`src/rtl/top_level.sv`:
```
// Accumulator CPU: loadable program memory, 16-entry register file,
// single-cycle execute with debug taps on architectural state.
module top_level #(
  parameter int SIZE      = 8,
  parameter int DATA_SIZE = 16,
  parameter int ADDR_SIZE = 5
) (
  input  logic                 clk,
  input  logic                 rstn,
  input  logic                 W,
  input  logic                 OVERWRITE,
  input  logic [ADDR_SIZE-1:0] ADDR,
  input  logic [DATA_SIZE-1:0] DATA_WR,
  output logic [ADDR_SIZE-1:0] PC_OUT,
  output logic [SIZE-1:0]      ACC_OUT,
  output logic                 C_FLAG,
  output logic                 Z_FLAG,
  output logic                 HALT
);

  localparam int DEPTH = 1 << ADDR_SIZE;
  localparam logic [SIZE:0] ALU_ONE = (SIZE+1)'(1);
  localparam logic [ADDR_SIZE-1:0] PC_ONE = ADDR_SIZE'(1);

  typedef enum logic [3:0] {
    OP_NOP = 4'd0,
    OP_ADD = 4'd1,
    OP_SUB = 4'd2,
    OP_AND = 4'd3,
    OP_OR  = 4'd4,
    OP_XOR = 4'd5,
    OP_INC = 4'd6,
    OP_DEC = 4'd7,
    OP_NOT = 4'd8,
    OP_ST  = 4'd9,
    OP_JMP = 4'd10,
    OP_HLT = 4'd15
  } op_e;

  logic [DATA_SIZE-1:0] r_mem [DEPTH];
  logic [SIZE-1:0]      r_rf  [16];
  logic [ADDR_SIZE-1:0] r_pc;
  logic [SIZE-1:0]      r_acc;
  logic                 r_c;
  logic                 r_z;
  logic                 r_halt;

  logic [DATA_SIZE-1:0] w_ins;
  op_e                  w_op;
  logic [3:0]           w_mop;
  logic [3:0]           w_l;
  logic [3:0]           w_r;
  logic [SIZE-1:0]      w_a;
  logic [SIZE-1:0]      w_b;
  logic [SIZE:0]        w_alu;
  logic                 w_alu_en;
  logic                 w_rf_we;
  logic [SIZE-1:0]      w_rf_wd;
  logic                 w_jmp;
  logic                 w_hlt;
  logic [ADDR_SIZE-1:0] w_jt;
  logic                 w_run;

  assign w_ins = r_mem[r_pc];
  assign w_op  = op_e'(w_ins[15:12]);
  assign w_mop = w_ins[11:8];
  assign w_l   = w_ins[7:4];
  assign w_r   = w_ins[3:0];
  assign w_a   = r_rf[w_l];
  assign w_b   = r_rf[w_r];
  assign w_jt  = ADDR_SIZE'({w_l, w_r});
  assign w_run = !W && !r_halt;

  // Bit SIZE of w_alu is the carry, or the borrow for subtraction.
  always_comb begin
    w_alu    = '0;
    w_alu_en = 1'b0;
    w_rf_we  = 1'b0;
    w_rf_wd  = '0;
    w_jmp    = 1'b0;
    w_hlt    = 1'b0;
    case (w_op)
      OP_ADD: begin
        w_alu_en = 1'b1;
        w_alu    = {1'b0, w_a} + {1'b0, w_b};
      end
      OP_SUB: begin
        w_alu_en = 1'b1;
        w_alu    = {1'b0, w_a} - {1'b0, w_b};
      end
      OP_AND: begin
        w_alu_en = 1'b1;
        w_alu    = {1'b0, w_a & w_b};
      end
      OP_OR: begin
        w_alu_en = 1'b1;
        w_alu    = {1'b0, w_a | w_b};
      end
      OP_XOR: begin
        w_alu_en = 1'b1;
        w_alu    = {1'b0, w_a ^ w_b};
      end
      OP_INC: begin
        w_alu_en = 1'b1;
        w_alu    = {1'b0, w_a} + ALU_ONE;
      end
      OP_DEC: begin
        w_alu_en = 1'b1;
        w_alu    = {1'b0, w_a} - ALU_ONE;
      end
      OP_NOT: begin
        w_alu_en = 1'b1;
        w_alu    = {1'b0, ~w_a};
      end
      OP_ST: begin
        case (w_mop)
          4'd0: begin
            w_rf_we = 1'b1;
            w_rf_wd = w_b;
          end
          4'd1: begin
            w_rf_we = 1'b1;
            w_rf_wd = r_acc;
          end
          4'd2: begin
            w_rf_we = 1'b1;
            w_rf_wd = SIZE'(w_r);
          end
          default: ;
        endcase
      end
      OP_JMP: w_jmp = 1'b1;
      OP_HLT: w_hlt = 1'b1;
      default: ;
    endcase
  end

  always_ff @(posedge clk or negedge rstn) begin
    if (!rstn) begin
      for (int i = 0; i < DEPTH; i++) r_mem[i] <= '0;
    end else if (W && OVERWRITE) begin
      r_mem[ADDR] <= DATA_WR;
    end
  end

  always_ff @(posedge clk or negedge rstn) begin
    if (!rstn) begin
      for (int i = 0; i < 16; i++) r_rf[i] <= '0;
    end else if (w_run && w_rf_we) begin
      r_rf[w_l] <= w_rf_wd;
    end
  end

  always_ff @(posedge clk or negedge rstn) begin
    if (!rstn) begin
      r_pc   <= '0;
      r_acc  <= '0;
      r_c    <= 1'b0;
      r_z    <= 1'b0;
      r_halt <= 1'b0;
    end else if (W) begin
      r_pc   <= '0;
      r_halt <= 1'b0;
    end else if (!r_halt) begin
      if (w_alu_en) begin
        r_acc <= w_alu[SIZE-1:0];
        r_c   <= w_alu[SIZE];
        r_z   <= (w_alu[SIZE-1:0] == '0);
      end
      if (w_hlt)
        r_halt <= 1'b1;
      else if (w_jmp)
        r_pc <= w_jt;
      else
        r_pc <= r_pc + PC_ONE;
    end
  end

  assign PC_OUT  = r_pc;
  assign ACC_OUT = r_acc;
  assign C_FLAG  = r_c;
  assign Z_FLAG  = r_z;
  assign HALT    = r_halt;

endmodule

```
`config.mk`:
```
export PLATFORM = asap7
export DESIGN_NAME = top_level
export DESIGN_NICKNAME = d
export VERILOG_FILES = /design/src/rtl/top_level.sv
export SDC_FILE = /design/constraint.sdc
export NUM_CORES = 1
export LEC_CHECK = 0
export BUFFER_PORTS_ARGS = -buffer_cell BUFx2_ASAP7_75t_R
export CAP_MARGIN = 40
export CORE_AREA = 1 1 31.8 32
export CORNER = BC
export CTS_CLUSTER_DIAMETER = 10
export CTS_CLUSTER_SIZE = 8
export DETAILED_ROUTE_END_ITERATION = 7
export DIE_AREA = 0 0 32.8 33
export PLACE_DENSITY = 0.79
export SYNTH_ARGS = -nofsm -noshare
export SYNTH_HDL_FRONTEND = slang
export SYNTH_SLANG_ARGS = --single-unit
```
`constraint.sdc`:
```
# times in ps, capacitances in fF
create_clock -name clk -period 540 [get_ports clk]
set_clock_uncertainty 20 [all_clocks]
set_input_delay 108 -clock clk [delete_from_list [all_inputs] [get_ports clk]]
set_output_delay 108 -clock clk [all_outputs]
set_load 0.5 [all_outputs]
```
After elaboration in Yosys (flattened, before gate mapping)
Cells that the tools add are included.
- flip-flop bits (word level): 656
- latch bits: 0
- RAM bits: 0
- memory bits (read-only): 0
- input port bits: 25
- output and inout bits: 16
- logic and storage cells: 132
- memories kept: 0
- add/sub/neg operators: 5
- multipliers: 0
- divide/modulo/power cells: 0
- $lt $le $gt $ge: 6
- equal/unequal tests: 15
- shifts and indexed selects: 0
- muxes and demuxes: 30
- bitwise gates (word level): 10
- reductions and logical operators: 13
- operators with widths (cell ; number):
    512-bit bitwise mux ; 1
    128-bit bitwise mux ; 1
    16-bit binary-select mux with 5-bit select ; 1
    16-bit demux with 5-bit select ; 1
    9-bit case mux with 8 select lines ; 1
    8-bit binary-select mux with 4-bit select ; 2
    16-bit two-way mux ; 3
    8-bit two-way mux ; 6
    8-bit demux with 4-bit select ; 1
    8-bit case mux with 3 select lines ; 1
    5-bit two-way mux ; 4
    4-bit by 3-bit equality test with 1-bit output (second input constant) ; 4
    4-bit equality test (second input constant) ; 4
    4-bit by 2-bit equality test with 1-bit output (second input constant) ; 3
    6-bit >= comparator (second input constant) ; 2
    5-bit NOT with 6-bit output ; 2
    5-bit >= comparator (second input constant) ; 2
    4-bit NOT with 5-bit output ; 2
    8-bit by 1-bit adder with 9-bit output (second input constant) ; 1
    8-bit by 8-bit adder with 9-bit output ; 1
    8-bit by 1-bit subtractor with 9-bit output (second input constant) ; 1
    8-bit by 8-bit subtractor with 9-bit output ; 1
    8-bit bitwise AND ; 1
    4-bit by 1-bit equality test with 1-bit output (second input constant) ; 2
    other kinds (17) ; 31

Logic depth before layout (Yosys ltp)
Gate-level depths: netlist of run 1.
- depth in word-level cells: 11
- mapped depth: 24
- gate-level depth less buffers: 17

Worst setup path before layout of run 1
No wires, ideal clock.
- path type: register to register
- start: register r_pc[1] (netlist: PC_OUT[1])
- end: register r_z (netlist: Z_FLAG)
- library setup time: 14.9 ps
- data arrival time: 523.1 ps
- data required time: 505.1 ps
- path slack: -18.0 ps
- stages on the path, launching flop included: 24
- path buffers: 6
- period minus slack after synthesis: 558.0 ps
- cell sequence: DFFASRHQNx1 BUFx6f BUFx12f BUFx4f BUFx3 BUFx3 BUFx3 AND2x2 AO21x1 OA21x2 AO221x1 NAND3x1 NAND2x1 NOR2x1 AOI21x1 OA211x2 OR4x1 FAx1 XNOR2x2 XNOR2x2 AOI21x1 AND4x1 AND4x1 AO32x2
- word-level cells in the longest chain between the ends: 11
- elaborated cells between the ends (all ways): 33
- classes of those cells: add/sub (4); eq/ne (8); mux (11); bitwise (7); reduce/logical (3)
- RTL lines (element ; RTL line ; RTL):
    from (decl) ; 42 ; logic [ADDR_SIZE-1:0] r_pc;
    from (signal assigned) ; 173 ; r_pc <= w_jt;
    from (signal assigned) ; 175 ; r_pc <= r_pc + PC_ONE;
    5-bit NOT with 6-bit output (implied by the code) (*) ; 64 ; assign w_ins = r_mem[r_pc];
    16-bit binary-select mux with 5-bit select (*) ; 64 ;
    16-bit two-way mux (implied by the code) (*) (2 in a row) ; 64 ;
    4-bit NOT with 5-bit output, on equally long branches ; 69, 70 ;
    8-bit binary-select mux with 4-bit select, on equally long branches ; 69, 70 ;
    8-bit two-way mux, on equally long branches (2 in a row) ; 69, 70 ;
    8-bit by 1-bit subtractor with 9-bit output (tied with other cells) ; 109 ; w_alu = {1'b0, w_a} - ALU_ONE;
    9-bit case mux with 8 select lines ; 82 ; case (w_op)
    8-bit zero test ; 168 ; r_z <= (w_alu[SIZE-1:0] == '0);
    to (signal assigned) ; 168 ;
    to (decl) ; 45 ; logic r_z;
Every way passes the cells marked *; elsewhere a longest branch is shown, timed or not. The select of a mux whose other input is x is not followed.
A chain may end at the register's enable or synchronous reset.

Worst setup path in the final report of run 1
Ends and elaborated chain as after synthesis.

==> metrics, run 1 <==
clock share of power around a quarter; H-tree level count 3; failing checks negative setup slack; DRT antenna net count 0; TritonCTS buffer count 92; slowest CP cell OR5x1; sequential power share a little under a quarter; cell area after synthesis around 550 µm²; Yosys reg bits between 600 and 700; area grow syn2layout 16.1%; max_slew headroom 34.8%; worst hold path class input pin to async pin; worst path cell trace BUFx6f, BUFx4f, OR2x6, BUFx6f, OAI21x1, OA33x2, AO221x2, BUFx6f, BUFx6f, AND3x1, AOI211x1, OA21x2, OR4x2, OR5x1, OR4x1, BUFx3, AND4x1, NAND2x1, OA211x2, AND3x1, AND4x1, AO32x2; Bufs on Longest Clock Path 3; clock latency on the worst-skew pair around 88 ps; DRC Markers 0; core area 946 µm²; Worst Tran Pin Value 209 ps; Overflow after GRT 0; maximum capacitance violations 0; arrival time at the worst endpoint a little over 600 ps; Synth Flop Type DFFASRHQNx1; status finished with violations; Setup TNS -77.2 ps; non-filler cells, final about 5000; CP Launch Type flop; placed inst area 596 µm²; Yosys top cell area share a little under half; first-pass GRT wire length between 20000 and 25000 µm; fin crit share 104%; HPWL Detailed a little over 9000 µm; DRT M2 WL roughly 4200 µm; Sinks on Clock Net about 660; cell with the most instances after synthesis AO21x1; Initial Utilization approximately 58%; largest net degree at the start of global routing about 100; Cell Pwr Density 15300 nW/µm²; Setup-failing EPs final 4; Final WS setup -24.2 ps; Total Power 9.68 mW; port buffer count 40; post-DR wirelength/cell between 2 and 3 µm; RSZ-0062 raised after global routing yes; clock period minus worst slack around 560 ps; die area approximately 1100 µm²; Initial DRC Count ~1200; Die Y-Extent roughly 33 µm; yosys warns 1; Cell variety after synth 48; vias post-DR approximately 41000; Yosys top cell by area DFFASRHQNx1; # nets final roughly 4700; share of layout cells above drive strength 1 between 20% and 30%; r2r worst-path depth 22; Filler Cell Count between 4000 and 5000; final hold vios 0; Max Slew Vio Count 0; Seq/Total Area, Yosys roughly 46%; drt total wl around 14000 µm; VDD IR max between 9 and 10 mV; Internal between 6 and 7 mW; Achievable Freq between 1500 and 2000 MHz; post-layout instance area roughly 630 µm²; Sw Share between 30% and 40%; top cells by area, synth DFFASRHQNx1, AO21x1, NOR2x1, BUFx2, OA21x2; slowest stage delay, CP 47 ps; Gate power share approximately half; number of hold-repair buffers added at the cts stage 0; commonest cells in the netlist AO21x1, DFFASRHQNx1, NOR2x1; top-level I/O count 41; drt first pass iters 6; CP endpoint kind flop; dpl cells about 4800; CTS tree done; M3 wire length a little over 7000 µm; gr usage total 15.2%; kind of critical path flop to flop; Die Wd between 30 and 40 µm; Core Rows ~110; M4 WL between 2000 and 2500 µm; Avg Cell Area, Syn around 0.14 µm²; Worst-path clk slew 9 ps; Critical Path Fanout Max 10; Async S/R FF share, synth 100%; sw power about 3.5 mW; crit-path most repeated cell BUFx6f; critical path required time around 580 ps; worst r2r src PC_OUT[1]; RD Place Congestion ~0.63; setup slack, reg-to-reg -24 ps; Vias/cell 8.25; LEAKAGE ~370 nW; ANT cells 0; r2r endpoint Z_FLAG; clock root cell BUFx8; cells after synthesis between 3000 and 4000; vias in the first global route approximately 36000
==> area by class of cell <==
| type | instances | area [µm²] | share of cell area (%) |
|---|---|---|---|
| clock inverters | 8 | 3.50 | 0.552 |
| well taps | 286 | 8.34 | 1.32 |
| tie cells | 656 | 28.7 | 4.53 |
| clock buffers | 93 | 28.4 | 4.49 |
| flip-flops and latches | 656 | 249 | 39.2 |
| inverters | 181 | 8.00 | 1.26 |
| repair buffers | 443 | 44.2 | 6.97 |
| multi-input cells | 2658 | 264 | 41.6 |
==> routing by layer <==
layer  global-route usage [%]  share of wire (%)  vias up
M5                       3.15                3.1        6
M4                       3.28                 15      350
M7                      0.155               0.12        -
M1                          -                  -    14300
M6                     0.0627              0.058        4
M2                       34.6                 30    22800
M3                       33.1                 52     3610
==> cells by family after synthesis <==
kind of cell | Yosys count | share of synthesized area (%)
other | 1 | 0.00801
XOR/XNOR | 7 | 0.206
buffers and inverters | 533 | 6.34
adder cells (fa/ha/maj) | 4 | 0.109
AO/OA/AOI/OAI | 1362 | 26.8
flip-flops | 656 | 45.5
AND/OR/NAND/NOR | 1285 | 21.0
==> critical path: cells and delay by family (launching register included) <==
kind | cells | cell delay (ps)
AND/OR/NAND/NOR | 9 | 227
AO/OA/AOI/OAI | 7 | 140
buffers and inverters | 6 | 99
flip-flops | 1 | 45
==> through the flow <==
| stage | hold WS [ps] | setup WS, ps | utilization (%) |
|---|---|---|---|
| global route | 21.2 | -31.1 | 67.0 |
| floorplan | 18.0 | 0.0625 | - |
| global placement | 19.3 | -12.7 | 62.9 |
| detailed placement | 19.6 | -15.9 | 63.0 |
| CTS | 13.5 | -17.0 | 66.8 |
| finish | 17.1 | -24.2 | 67.0 |
==> cells in the final DEF, fill, tap and decap left out, types with 43 or more instances in the layout <==
cell         count
DFFASRHQNx1    656
BUFx16f         84
OR3x1           97
AO21x1         678
BUFx3          316
NAND2x1        198
NOR2x1         585
TIEHIx1        656
AO221x1         78
AND2x2         122
BUFx6f          71
OA211x2        144
AOI21x1         51
OA21x2         191
OAI21x1         98
INVx1          178
AND3x1         153
BUFx2           43
==> power groups by stage <==
stage	clock network [mW]	logic, mW	registers (mW)
finish	2.42	4.94	2.32
CTS	2.42	4.87	2.32
floorplan	0	3.48	2.31
global placement	0	4.67	2.34
global route	2.49	5.09	2.34
detailed placement	0	4.71	2.34
==> flip-flops by register name, summed over array words and instances (netlist names) <==
name,count
r_mem,512
r_rf,128
ACC_OUT,8
PC_OUT,5
C_FLAG,1
HALT,1
Z_FLAG,1
==> timing repair <==
item,CTS,global route
setup buffers,27,2
setup endpoints to repair,4,23
pin swaps,24,25
resized for setup,31,15
cloned,6,2
==> worst max-delay path by stage <==
| stage | start | endpoint | slack, ps | depth (start not counted) |
|---|---|---|---|---|
| after floorplan | PC_OUT[0] | Z_FLAG | 0.06 | 21 |
| after global placement | PC_OUT[1] | Z_FLAG | -13 | 20 |
| after detailed placement | PC_OUT[1] | Z_FLAG | -16 | 20 |
| after CTS | PC_OUT[1] | Z_FLAG | -17 | 22 |
| after global routing | PC_OUT[1] | ACC_OUT[7] | -31 | 23 |
| final | PC_OUT[1] | Z_FLAG | -24 | 22 |
No activity file was read; power rests on OpenSTA's default activity.
==> inputs of run 2 (changes only) <==
--- a/config.mk
+++ b/config.mk
@@ -7,13 +7,12 @@
 export LEC_CHECK = 0
 export BUFFER_PORTS_ARGS = -buffer_cell BUFx2_ASAP7_75t_R
 export CAP_MARGIN = 40
-export CORE_AREA = 1 1 31.8 32
+export CORE_AREA = 1 1 43.8 44
 export CORNER = BC
 export CTS_CLUSTER_DIAMETER = 10
 export CTS_CLUSTER_SIZE = 8
 export DETAILED_ROUTE_END_ITERATION = 7
-export DIE_AREA = 0 0 32.8 33
-export PLACE_DENSITY = 0.79
+export DIE_AREA = 0 0 44.8 45
 export SYNTH_ARGS = -nofsm -noshare
 export SYNTH_HDL_FRONTEND = slang
 export SYNTH_SLANG_ARGS = --single-unit
==> metrics, run 2 (synthesized netlist as in run 1, its figures left out) <==
status finished with violations; failing checks negative setup slack; area grow syn2layout 19.2%; # nets final 4743 (+0.62%); post-DR wirelength/cell 2.92 µm (+5.4%); clock latency on the worst-skew pair 83 ps (-5 ps); Critical Path Fanout Max 23 (+13); Vias/cell 8.08 (-2.0%); HPWL Detailed 10200 µm (+10%); largest net degree at the start of global routing 109 (+4.8%); Max Slew Vio Count 0 (unchanged); Overflow after GRT 0 (unchanged); fin crit share 105% (+0.71 points); worst hold path class input pin to async pin; RD Place Congestion 0.592 (-5.7%); critical path required time 576 ps (-6 ps); DRT antenna net count 0 (unchanged); vias post-DR 41400 (+0.72%); Biggest register r_mem; final hold vios 0 (unchanged); dpl ws -17.6 ps (-1.76 ps); Setup-failing EPs final 6 (+2); port buffer count 40 (unchanged); CP Launch Type flop; Final WS setup -28.0 ps (-3.82 ps); post-layout instance area 651 µm² (+2.7%); vias in the first global route 35100 (-3.4%); Worst Tran Pin Value 289 ps (+80.2 ps); H-tree level count 3 (unchanged); most common cell after layout, fill and taps aside AO21x1; Die Y-Extent 45 µm (+36%); DRT M2 WL 5840 µm (+39%); Achievable Freq 1760 MHz (-0.67%); Setup TNS -112 ps (-34.6 ps); Die Wd 44.8 µm (+37%); die area 2020 µm² (+86%); TritonCTS buffer count 93 (+1.1%); most frequent cells in the layout AO21x1, DFFASRHQNx1, TIEHIx1; Core Rows 158 (+39%); RSZ-0062 raised after global routing yes; clock period minus worst slack 568 ps (+3.82 ps); maximum capacitance violations 0 (unchanged); gr usage total 8.68% (-6.5 points); r2r worst-path depth 21 (-4.5%); ANT cells 0 (unchanged); Filler Cell Count 8211 (+78%); drt total wl 15000 µm (+8.4%); slowest stage delay, CP 45 ps (-2 ps); arrival time at the worst endpoint 604 ps (-2 ps); number of hold-repair buffers added at the cts stage 0 (unchanged); CP endpoint kind flop; Initial Utilization 29.9% (-28 points); non-filler cells, final 5121 (+2.8%); M3 wire length 7200 µm (+0.87%); drt first pass iters 4 (-2); Initial DRC Count 1326 (+7.5%); DRC Markers 0 (unchanged); setup slack, reg-to-reg -28 ps (-4 ps); core area 1820 µm² (+93%); worst path cell trace BUFx6f, BUFx12f, BUFx12f, NOR2x1, AO21x1, AO221x1, AO221x1, BUFx6f, BUFx3, AND2x2, OR3x1, OA211x2, OA22x2, OA211x2, FAx1, XNOR2x2, XNOR2x2, AOI21x1, AND4x1, AND4x1, AO32x2; r2r endpoint Z_FLAG; VDD IR max 8.82 mV (-10%); LEAKAGE 387 nW (+4.3%); slowest CP cell DFFASRHQNx1; CTS tree done; first-pass GRT wire length 21800 µm (+5.0%); Sinks on Clock Net 656 (unchanged); max_slew headroom 9.76% (-25 points); Util after Layout 35.7% (-31 points); dpl cells 4997 (+3.2%); kind of critical path flop to flop; share of layout cells above drive strength 1 24.3% (+0.33 points); placed inst area 604 µm² (+1.3%); Cell Pwr Density 16100 nW/µm² (+5.7%); Worst-path clk slew 10 ps (about the same); Bufs on Longest Clock Path 3 (unchanged); top-level I/O count 41 (unchanged); worst r2r src PC_OUT[1]; M4 WL 1680 µm (-17%); max FFs per register 512 (unchanged); clock root cell BUFx16f
run 2: power breakdown:
part / leakage [nW] / switching (mW) / internal [mW]
Sequential: 82.5 / 0.239 / 2.08
Clock: 43.5 / 0.875 / 2.30
Combinational: 261 / 2.44 / 2.57
Total: 387 / 3.55 / 6.96
run 2: area by class of cell:
class	count	area, µm²	area share (%)
clock buffers	96	40.6	6.23
clock inverters	7	1.95	0.300
inverters	181	8.00	1.23
multi-input cells	2658	264	40.6
flip-flops and latches	656	249	38.2
well taps	396	11.5	1.77
tie cells	656	28.7	4.41
repair buffers	471	47.4	7.29
run 2: critical path: cells and delay by family (launching register included):
family / cells / cell delay, ps
AND/OR/NAND/NOR: 5 / 99
XOR/XNOR: 2 / 52
AO/OA/AOI/OAI: 8 / 172
adder cells (fa/ha/maj): 1 / 29
buffers and inverters: 5 / 99
flip-flops: 1 / 45
run 2: how the worst max path moves through the flow:
stage,slack [ps],to,cells past startpoint,startpoint
floorplan,0.06,Z_FLAG,21,PC_OUT[0]
global placement,-16,Z_FLAG,21,PC_OUT[1]
detailed placement,-18,Z_FLAG,21,PC_OUT[1]
CTS,-25,Z_FLAG,18,PC_OUT[0]
global route,-38,Z_FLAG,20,PC_OUT[0]
finish,-28,Z_FLAG,21,PC_OUT[1]
run 2: routing by layer:
| layer | share of wire (%) | global-route usage (%) | vias to the layer above |
|---|---|---|---|
| M7 | 0 | 0 | - |
| M6 | 0.0067 | 0 | 0 |
| M5 | 1.7 | 1.18 | 2 |
| M4 | 11 | 2.32 | 222 |
| M3 | 48 | 17.2 | 2772 |
| M2 | 39 | 21.8 | 24000 |
| M1 | - | - | 14400 |
run 2: metrics by stage:
step | hold slack, ps | power (mW)
after detailed placement | 19.5 | 7.19
after CTS | 19.8 | 10.4
final | 18.8 | 10.5
after floorplan | 18.0 | 5.79
after global placement | 19.2 | 7.17
after global routing | 15.3 | 10.8
run 2: what timing repair did:
| item | 4_1_cts | 5_1_grt |
|---|---|---|
| pin swaps | 7 | 24 |
| gates resized for setup | 25 | 31 |
| setup buffers | 7 | 13 |
| endpoints found under the setup margin | 6 | 6 |
==> inputs of run 3 (changes only) <==
--- a/config.mk
+++ b/config.mk
@@ -9,6 +9,7 @@
 export CAP_MARGIN = 40
 export CORE_AREA = 1 1 43.8 44
 export CORNER = BC
+export CTS_BUF_LIST = BUFx4_ASAP7_75t_R
 export CTS_CLUSTER_DIAMETER = 10
 export CTS_CLUSTER_SIZE = 8
 export DETAILED_ROUTE_END_ITERATION = 7
==> metrics, run 3 (synthesized netlist as in run 1, its figures left out) <==
fin crit share 104% (-0.73 points); most frequent cells in the layout AO21x1, DFFASRHQNx1, TIEHIx1; Cell Pwr Density 13500 nW/µm² (-17%); vias post-DR 41300 (-0.31%); max_slew headroom 17.3% (+7.6 points); placed inst area 604 µm² (unchanged); clock latency on the worst-skew pair 92 ps (+8 ps); Buf/Inv on CP 6 (+1); Sw Share 39.5% (+5.7 points); TritonCTS buffer count 93 (unchanged); most common cell after layout, fill and taps aside AO21x1; Core Rows 158 (unchanged); Worst Tran Pin Value 265 ps (-24.2 ps); clock share of power 12.8% (-17 points); setup slack, reg-to-reg -24 ps (+4 ps); failing checks negative setup slack; maximum capacitance violations 0 (unchanged); max FFs per register 512 (unchanged); first-pass GRT wire length 21700 µm (-0.60%); kind of critical path flop to flop; share of layout cells above drive strength 1 23.9% (-0.43 points); Setup-failing EPs final 4 (-2); number of hold-repair buffers added at the cts stage 0 (unchanged); Final WS setup -24.0 ps (+3.96 ps); Initial Utilization 29.9% (unchanged); worst path cell trace BUFx6f, BUFx3, NAND2x1, OA211x2, OA31x2, AO221x2, BUFx6f, BUFx6f, AND3x1, AOI211x1, OA21x2, OR4x1, OR5x1, BUFx3, OA31x2, OA31x2, OR4x1, OA211x2, AND3x1, BUFx3, NAND2x1, OA21x2; Setup TNS -86.1 ps (+25.7 ps); critical path's top delay family compound AO/OA/AOI/OAI gates; drt first pass iters 5 (+1); Vias/cell 8.08 (about the same); clock root cell BUFx4; area grow syn2layout 12.9%; port buffer count 40 (unchanged); Critical Path Fanout Max 17 (-26%); final hold vios 0 (unchanged); Bufs on Longest Clock Path 3 (unchanged); VDD IR max 8.59 mV (-2.6%); CP Depth 22 (+4.8%); CP endpoint ACC_OUT[7]; r2r worst-path depth 22 (+4.8%); vias in the first global route 34900 (-0.46%); Critical Path Source PC_OUT[1]; arrival time at the worst endpoint 615 ps (+11 ps); Initial DRC Count 1251 (-5.7%); status finished with violations; CP Launch Type flop; # nets final 4728 (-0.32%); worst r2r src PC_OUT[1]; Worst-path clk slew 17 ps (+7 ps); HPWL Detailed 10200 µm (unchanged); core area 1820 µm² (unchanged); LEAKAGE 347 nW (-10%); RD Place Congestion 0.592 (unchanged); ANT cells 0 (unchanged); Max Slew Vio Count 0 (unchanged); Gate power share 59.4% (+12 points); Internal 5.02 mW (-28%); Sinks on Clock Net 656 (unchanged); die area 2020 µm² (unchanged); worst hold path class input pin to async pin; CP endpoint kind flop; largest net degree at the start of global routing 109 (unchanged); H-tree level count 3 (unchanged); sw power 3.27 mW (-7.8%); dpl cells 4997 (unchanged); critical path required time 591 ps (+15 ps); Overflow after GRT 0 (unchanged); clock period minus worst slack 564 ps (-3.96 ps); r2r endpoint ACC_OUT[7]; DRT antenna net count 0 (unchanged); post-DR wirelength/cell 2.92 µm (-0.23%); post-layout instance area 616 µm² (-5.3%); Die Wd 44.8 µm (unchanged); top-level I/O count 41 (unchanged); gr usage total 8.63% (-0.051 points); CTS tree done; Achievable Freq 1770 MHz (+0.70%); RSZ-0062 raised after global routing yes; Die Y-Extent 45 µm (unchanged); Biggest register r_mem; non-filler cells, final 5106 (-0.29%); slowest CP cell DFFASRHQNx1; sequential power share 27.8% (+5.7 points); Total Power 8.29 mW (-21%); DRC Markers 0 (unchanged); slowest stage delay, CP 46 ps (+2 ps); drt total wl 14900 µm (-0.52%)
## run 3: changes by cell type in the layout (fill, tap and decap cells not counted), sizes merged
cell,delta
INV,+2
CKINVDC,-2
BUF,-15
## run 3: cell type report
class	count	area, µm²
Fill cell	8379	1210
Multi-Input combinational cell	2658	263
Tap cell	396	11.5
Timing Repair Buffer	456	45.4
Clock inverter	7	0.816
Sequential cell	656	249
Tie cell	656	28.7
Clock buffer	96	9.80
Inverter	181	7.99
## run 3: how the worst min path moves through the flow
stage,endpoint,slack (ps)
floorplan,ACC_OUT[2],18
global placement,ACC_OUT[2],19
detailed placement,ACC_OUT[2],19
CTS,ACC_OUT[2],20
global route,r_rf[119],0.2
finish,r_rf[119],10
## run 3: layer usage
layer,GRT usage (%),vias to the layer above,share of wire (%),wire length (µm)
M7,0,-,0,0
M6,0,0,0,0
M5,1.15,0,1.7,246
M4,2.36,225,12,1730
M3,17.1,2865,48,7170
M2,21.6,23800,39,5750
M1,-,14300,-,-
## run 3: power by group through the flow
stage | registers, mW | logic [mW] | clock network [mW]
floorplan | 2.31 | 3.48 | 0
global placement | 2.35 | 4.83 | 0
detailed placement | 2.34 | 4.85 | 0
CTS | 2.31 | 4.88 | 1.07
global route | 2.32 | 5.09 | 1.13
finish | 2.31 | 4.92 | 1.06
## run 3: what timing repair did
action	4_1_cts	5_1_grt
pin swaps	5	4
resized for setup	16	14
setup buffers	4	1
setup endpoints to repair	5	6
## run 3: metrics by stage
step | util, % | hold WS [ps] | setup slack (ps)
global route | 33.8 | 0.153 | -31.0
finish | 33.8 | 9.66 | -24.0
detailed placement | 33.1 | 19.5 | -17.6
floorplan | - | 18.0 | 0.0625
global placement | 33.0 | 19.2 | -15.7
CTS | 33.7 | 19.8 | -17.7
## run 3: worst register-to-register path: stages, from the launching register on
cell and delay [ps]:
DFFASRHQNx1 46, BUFx6f 20, BUFx3 28, NAND2x1 16
OA211x2 21, OA31x2 23, AO221x2 33, BUFx6f 21
BUFx6f 25, AND3x1 21, AOI211x1 11, OA21x2 23
OR4x1 30, OR5x1 40, BUFx3 21, OA31x2 17
OA31x2 22, OR4x1 28, OA211x2 26, AND3x1 16
BUFx3 14, NAND2x1 7, OA21x2 16
